`config.mk`:
```
export PLATFORM = ihp-sg13g2
export DESIGN_NAME = clock_timekeeper
export DESIGN_NICKNAME = d
export VERILOG_FILES = /design/src/rtl/clock_pkg.sv /design/src/rtl/btn_sync_edge.sv /design/src/rtl/clock_timekeeper.sv
export SDC_FILE = /design/constraint.sdc
export NUM_CORES = 1
export LEC_CHECK = 0
export ABC_AREA = 1
export BUFFER_PORTS_ARGS = -buffer_cell sg13g2_buf_4
export CAP_MARGIN = 20
export CORE_MARGIN = 22
export CORE_UTILIZATION = 59
export DETAILED_ROUTE_END_ITERATION = 10
export GPL_TIMING_DRIVEN = 1
export PLACE_DENSITY = 0.91
export SLEW_MARGIN = 20
export SYNTH_ARGS = -nofsm -noshare
export SYNTH_HDL_FRONTEND = slang
export SYNTH_SLANG_ARGS = --single-unit
```
`constraint.sdc`:
```
create_clock -name clk -period 1.8 [get_ports clk]
set_input_delay 0.27 -clock clk [delete_from_list [all_inputs] [get_ports clk]]
set_output_delay 0.27 -clock clk [all_outputs]
set_load 0.01 [all_outputs]
```
`src/rtl/clock_pkg.sv`:
```
// Shared field layout, limits and stepping helpers for the 12-hour timekeeper.
package clock_pkg;

  localparam int HR_MSB = 11;
  localparam int HR_LSB = 8;
  localparam int TM_MSB = 7;
  localparam int TM_LSB = 4;
  localparam int MN_MSB = 3;
  localparam int MN_LSB = 0;

  localparam logic [3:0]  HR_MAX     = 4'd12;
  localparam logic [3:0]  HR_MIN     = 4'd1;
  localparam logic [3:0]  HR_PM_FLIP = 4'd11;
  localparam logic [3:0]  TM_MAX     = 4'd5;
  localparam logic [3:0]  MN_MAX     = 4'd9;
  localparam logic [5:0]  SEC_MAX    = 6'd59;
  localparam logic [11:0] RESET_WORD = 12'hC00;

  typedef struct packed {
    logic [3:0] hr;
    logic [3:0] tm;
    logic [3:0] mn;
  } hhmm_t;

  typedef struct packed {
    logic [3:0] tm;
    logic [3:0] mn;
    logic       carry;
  } min_step_t;

  // Out-of-range hours fold back to 1 so the field can never stick at 0 or 13..15.
  function automatic logic [3:0] next_hour(input logic [3:0] hr);
    return (hr >= HR_MAX) ? HR_MIN : hr + 4'd1;
  endfunction

  function automatic min_step_t next_minute(input logic [3:0] tm, input logic [3:0] mn);
    min_step_t r;
    r.tm    = tm;
    r.mn    = mn + 4'd1;
    r.carry = 1'b0;
    if (mn >= MN_MAX) begin
      r.mn = 4'd0;
      if (tm >= TM_MAX) begin
        r.tm    = 4'd0;
        r.carry = 1'b1;
      end else begin
        r.tm = tm + 4'd1;
      end
    end
    return r;
  endfunction

endpackage

```
`src/rtl/btn_sync_edge.sv`:
```
// Two-flop synchronizer plus delay flop; emits either the synchronized level
// or a one-cycle rising-edge pulse.
module btn_sync_edge #(
  parameter bit rise_out = 1'b1
) (
  input  logic clk,
  input  logic rst,
  input  logic din,
  output logic out
);

  logic       s1, s2, s_d, armed;
  logic [1:0] fill;
  logic       rise;

  // NOTE: non-blocking assignments make each flop sample the previous stage's old value, forming a real shift chain.
  always_ff @(posedge clk) begin
    if (rst) begin
      s1    <= 1'b0;
      s2    <= 1'b0;
      s_d   <= 1'b0;
      fill  <= 2'b00;
      armed <= 1'b0;
    end else begin
      s1    <= din;
      s2    <= s1;
      s_d   <= s2;
      fill  <= {fill[0], 1'b1};
      // Edges only count once a post-reset low has been seen, so a button held through reset never steps.
      armed <= armed | (fill[1] & ~s2);
    end
  end

  assign rise = s2 & ~s_d & armed;
  assign out  = rise_out ? rise : s2;

endmodule

```
`src/rtl/clock_timekeeper.sv`:
```
// 12-hour wall clock with AM/PM, set mode via hour/minute buttons, and a
// 1 Hz decimal-point blink for the 7-segment display controller.
module clock_timekeeper
  import clock_pkg::*;
#(
  parameter int sys_freq = 100000000,
  parameter int sec_div  = sys_freq
) (
  input  logic        clk,
  input  logic        rst,
  input  logic        set_mode,
  input  logic        btn_hr,
  input  logic        btn_min,
  output logic [11:0] time_bus,
  output logic        dp_out,
  output logic        pm
);

  localparam int PW = (sec_div > 1) ? $clog2(sec_div) : 1;
  localparam logic [PW-1:0] PRESC_LAST = PW'(sec_div - 1);
  localparam logic [PW-1:0] PRESC_HALF = PW'(sec_div / 2);

  logic          set_mode_s, hr_pulse, min_pulse;
  logic [PW-1:0] presc;
  logic [5:0]    sec;
  hhmm_t         cur;
  min_step_t     ms;
  logic          tick;

  btn_sync_edge #(.rise_out(1'b0)) u_set_sync (.clk(clk), .rst(rst), .din(set_mode), .out(set_mode_s));
  btn_sync_edge #(.rise_out(1'b1)) u_hr_sync  (.clk(clk), .rst(rst), .din(btn_hr),   .out(hr_pulse));
  btn_sync_edge #(.rise_out(1'b1)) u_min_sync (.clk(clk), .rst(rst), .din(btn_min),  .out(min_pulse));

  // NOTE: the helper returns a fully assigned struct on every path, so this block cannot infer a latch.
  always_comb ms = next_minute(cur.tm, cur.mn);

  assign tick = (presc == PRESC_LAST);

  always_ff @(posedge clk) begin
    if (rst) begin
      presc  <= '0;
      sec    <= '0;
      cur    <= RESET_WORD;
      pm     <= 1'b0;
      dp_out <= 1'b0;
    end else if (set_mode_s) begin
      // Time is frozen; a tick coinciding with entry is simply dropped.
      presc  <= '0;
      sec    <= '0;
      dp_out <= 1'b1;
      if (hr_pulse) begin
        cur.hr <= next_hour(cur.hr);
        if (cur.hr == HR_PM_FLIP) pm <= ~pm;
      end
      if (min_pulse) begin
        cur.tm <= ms.tm;
        cur.mn <= ms.mn;
      end
    end else begin
      dp_out <= (presc < PRESC_HALF);
      if (tick) begin
        presc <= '0;
        if (sec == SEC_MAX) begin
          sec    <= '0;
          cur.tm <= ms.tm;
          cur.mn <= ms.mn;
          if (ms.carry) begin
            cur.hr <= next_hour(cur.hr);
            if (cur.hr == HR_PM_FLIP) pm <= ~pm;
          end
        end else begin
          sec <= sec + 6'd1;
        end
      end else begin
        presc <= presc + PW'(1);
      end
    end
  end

  assign time_bus[HR_MSB:HR_LSB] = cur.hr;
  assign time_bus[TM_MSB:TM_LSB] = cur.tm;
  assign time_bus[MN_MSB:MN_LSB] = cur.mn;

endmodule

```
* Yosys cells after proc, flatten, opt, wreduce, memory -nomap -nowiden *
Index checks and enable logic that the tools add are counted.
Widths: inputs -> output; s select.

storage, ports and cells
  bits in registers = 61
  logic and storage cells = 75

cells by class
  add/sub/neg operators = 5
  order comparisons = 4
  equality and inequality tests = 5
  multiplexer cells = 20
  bitwise logic cells = 13
  reductions and logical operators = 7

operators by type and width
  operator               count
  $mux 12                3
  $add 27x1->27 const B  1
  $eq 27x27->1 const B   1
  $lt 27x26->1 const B   1
  $mux 4                 4
  $add 4x1->4 const B    3
  $mux 1                 10
  $mux 9                 1
  $ge 4x4->1 const B     2
  $mux 8                 1
  $add 6x1->6 const B    1
  $and 1x1->1            6
  $eq 6x6->1 const B     1
  $mux 6                 1
  $reduce_bool 2->1      3
  $not 1->1              5
  $eq 4x4->1 const B     1
  $ge 4x3->1 const B     1
  $ne 2x2->1 const B     2
  $reduce_and 4->1       1
  $reduce_and 3->1       1
  $reduce_or 3->1        1
  $or 1x1->1             2
  $reduce_or 2->1        1

* Logic depth before layout (Yosys ltp) *
  word-level depth = 7
  mapped depth = 15
  depth with buffers taken out = 15

* Hierarchy *
A second synthesis with hierarchy kept.

unflattened totals
  cells, all modules = 321
  area, all modules = 5,120.2 um2

modules (own cells, without submodules)
  module                         times used  cells each  area each (um2)
  clock_timekeeper               1           280         4,180.3
  btn_sync_edge (u_hr_sync ...)  2           17          399.2
  btn_sync_edge (u_set_sync)     1           7           141.5

* Least setup slack after synthesis *
No wires, ideal clock.

  kind = flip-flop to flip-flop
  start point = reg presc[0]
  end point = reg presc[22]
  arrival = 1.439 ns
  path slack = 0.243 ns
  cell stages (with the launch flop) = 12
  buffers on the path = 0
  clock period less this slack = 1.557 ns
  path through = dfrbpq_1 nand3_1 nor3_2 nand4_1 nor3_2 nand3_1 nor3_2 nand3_1 inv_1 nand2b_2 nand2_1 nor2_1

on the way
  longest elaborated chain between the ends = 2
  elaborated cells between the ends (all ways) = 3
  classes of those cells = add/sub (1); eq/ne (1); reduce/logical (1)

ends and longest elaborated chain
  item                                                   line                    RTL
  from (decl)                                            clock_timekeeper.sv:24  logic [PW-1:0] presc;
  from (signal assigned)                                 clock_timekeeper.sv:75  presc <= presc + PW'(1);
  branches (longest 2 deep; another with $add 27x1->27)  -

Several ways; the timed one is not identified.
A chain may end at the register's enable or synchronous reset.

* Worst setup path in the final report *
  start point = reg presc[0]
  end point = reg presc[25]

The elaborated chain is that of the path after synthesis.

==> metrics.md <==
| Metric | Value |
|---|---|
| Fraction of layout instances using a drive strength above 1 | `0.110` |
| Placed cell count | `405` |
| Largest stage delay, worst path | `200 ps` |
| Via count of the first global-routing pass | `2375` |
| Skew final | `3.63 ps` |
| Final-report hold violation count | `0` |
| Class of the worst hold path | `in -> reg` |
| Transition time at the pin with the least slew margin | `261 ps` |
| Placeable core area | `0.00832 mm^2` |
| Count of state elements after synthesis | `58` |
| Result of the run | `finished with violations` |
| Total CTS buffers | `17` |
| Drc violations | `0` |
| Critical path class | `reg -> reg` |
| Vias after detailed routing | `2421` |
| Synthesized instance count | `326` |
| Metal4 layer wire length in the routed design | `442 um` |
| Top-level I/O count | `19` |
| CP Capture Type | `register` |
| First-pass GRT wire length | `13.8 mm` |
| CP max FO | `5` |
| Mean instance size in the synthesized netlist | `15.4 um^2` |
| CTS H-Tree Depth | `4` |
| Power density over cell area | `459 mW/mm^2` |
| Total negative setup slack | `0 ps` |
| Tap cell instance count | `0` |
| Post-placement worst setup slack | `19.8 ps` |
| Register area share after synthesis | `0.567` |
| Gr ovfl total | `0` |
| Kind of cell adding the most delay to the critical path | `simple AND/OR/NAND/NOR gates` |
| Violated checks | `max-fanout violations` |
| Highest-count cells in the layout ignoring fill and taps | `sg13g2_inv_1, sg13g2_tiehi, sg13g2_dfrbpq_1` |
| Number of antenna violations at the first check in global routing | `0` |
| Die extent in x | `136 um` |
| Antenna fix cells | `0` |
| Critical path required time | `2010 ps` |
| Synth cell types | `24` |
| Starting Density | `0.602` |
| Pins over their fanout limit | `1` |
| Ys Warns | `1` |
| Largest net degree at the start of global routing | `17` |
| Post-DP HPWL | `6.03 mm` |
| Number of sinks on the clock net | `58` |
| Critical Path, Cell by Cell | `nand3_1 -> nor3_2 -> nand4_1 -> buf_2 -> nor3_2 -> nand3_1 -> nor3_2 -> buf_1 -> nand4_1 -> buf_1 -> nand2_1 -> a21oi_1` |
| Final standard cell count with taps included and fillers excluded | `444` |
| Maximum vdd ir drop | `5.23 mV` |
| Drt first-iter violations | `196` |
| Fin crit period | `1720 ps` |
| Pre-antenna DRT Iters | `4` |
| Library cell contributing the largest single delay on the critical path | `sg13g2_nor3_2` |
| Routed vias/inst | `5.45` |
| Maximum number of buffers from clock root to sink | `2` |
| Number of buffer cells added on primary ports | `17` |
| Register clock-pin slew on the reported worst setup and hold paths | `30 ps` |
| Number of max-slew violations in the final report | `0` |
| Area growth from synthesis to final layout | `25.1%` |
| Dominant cell type by count on the critical path | `sg13g2_nor3_2` |
| Maximum achievable frequency | `582 MHz` |
| Most frequent standard cell in the layout excluding fill and tap cells | `sg13g2_inv_1` |
| Final setup margin | `82.0 ps` |
| Relative slew slack | `0.896` |
| Setup violation total in the final timing report | `0` |
| Clk Tree Root Cell | `sg13g2_buf_4` |
| Number of placement rows | `24` |
| Global router's overall resource usage | `0.0687` |
| Netlist Area Pre-Place | `0.00501 mm^2` |
| Critical path data arrival time | `1920 ps` |
| Post-route fraction of the period consumed by the critical path | `0.954` |
| Area enclosed by the die boundary | `0.0185 mm^2` |
| Routed wire length on Metal3 | `3.33 mm` |
| Net count, final | `445` |
| Critical path buffers and inverters | `3` |
| Register-to-Register Setup Slack | `80 ps` |
| WL final | `8.75 mm` |
| Leakage power figure | `166 nW` |
| Number of maximum-capacitance constraint violations | `0` |
| Average detailed-routed wire length per instance | `19.7 um` |
| Number of hold buffers added after cts | `0` |
| Clock tree from TritonCTS | `done` |
| Worst Setup Start Kind | `register` |
| GPL Wtd Cong | `0.476` |
| Number of nets still failing antenna checks after routing | `0` |
| Clock latency on the worst-skew pair | `330 ps` |
| Wire length the detailed router placed on Metal2 | `4.98 mm` |
| Die Y | `136 um` |
==> registers in the layout (all words and copies together), names as in the netlist <==
name,count
u_min_sync.fill,1
time_bus,11
u_min_sync.s_d,1
u_min_sync.armed,1
dp_out,1
u_hr_sync.armed,1
u_hr_sync.s1,1
presc,27
u_hr_sync.fill,1
u_set_sync.s1,1
u_hr_sync.s2,1
u_set_sync.out,1
sec,6
u_min_sync.s2,1
u_hr_sync.s_d,1
u_min_sync.s1,1
pm,1
==> cell families after synthesis <==
family / count (synthesis) / synth area share
compound gates: 36 / 0.0681
flops: 58 / 0.567
simple gates: 165 / 0.286
xor+xnor: 2 / 0.00580
buf+inv: 63 / 0.0703
other cells: 2 / 0.00290
==> worst paths after layout <==
path,startpoint,end,cells past startpoint
max,presc[0]$_SDFF_PP0_,presc[25]$_SDFF_PP0_,12
min reg2reg,u_hr_sync.s1$_SDFF_PP0_,u_hr_sync.s2$_SDFF_PP0_,1
min,rst,u_min_sync.armed$_SDFF_PP0_,2
max reg2reg,presc[0]$_SDFF_PP0_,presc[25]$_SDFF_PP0_,12
==> cells in the mapped netlist, drive strengths merged <==
library cell,n,share of area
a21o,1,0.0025
a21oi,20,0.036
a221oi,2,0.0058
and2,1,0.0018
buf,5,0.0072
dfrbpq,58,0.57
inv,58,0.063
nand2,30,0.044
nand2b,4,0.0083
nand3,9,0.016
nand3b,3,0.0076
nand4,11,0.024
nor2,52,0.075
nor2b,10,0.018
nor3,42,0.083
nor4,3,0.0065
o21ai,13,0.024
tiehi,1,0.0014
tielo,1,0.0014
xnor2,1,0.0029
xor2,1,0.0029
==> worst register-to-register path, delay by kind of cell, from the launching register on <==
family                 cells  stage delay [ps]
AO/OA/AOI/OAI              1               40
flip-flops                 1              190
buffers and inverters      3              360
AND/OR/NAND/NOR            8             1010
==> through the flow <==
stage               hold WS (ps)  power, mW  cell area, um^2  utilization
floorplan                    246       1.81             5420            -
global placement             249       1.83             5700        0.686
detailed placement           248       1.83             5700        0.686
CTS                         77.7       2.89             6140        0.739
global route                66.8       2.95             6260        0.753
finish                      93.8       2.88             6260        0.753
==> per-layer routing <==
metal   vias up  share of wire  GRT usage
Metal1     1278              -          -
Metal2     1063           0.57      0.187
Metal3       80           0.38     0.0978
Metal4        0          0.050    0.00210
Metal5        -              0          0
==> area by class of cell <==
class / instances / area (um^2)
Clock buffer: 17 / 392
Clock inverter: 6 / 32.7
Fill cell: 351 / 2050
Inverter: 58 / 321
Multi-Input combinational cell: 203 / 1810
Sequential cell: 58 / 2840
Tie cell: 59 / 428
Timing Repair Buffer: 43 / 437
==> where the power goes <==
part,switching [mW],internal [mW],total (mW)
Clock,0.379,0.678,1.06
Sequential,0.00554,1.76,1.76
Combinational,0.0402,0.0174,0.0576
==> timing repair <==
action | CTS | global route
setup buffers | 2 | 14
pin swaps | 1 | 5
setup endpoints to repair | 4 | 23
cloned | 0 | 0
endpoints found under the hold margin | 0 | 0
gates resized for setup | 0 | 8
(Power assumes the default switching activity.)
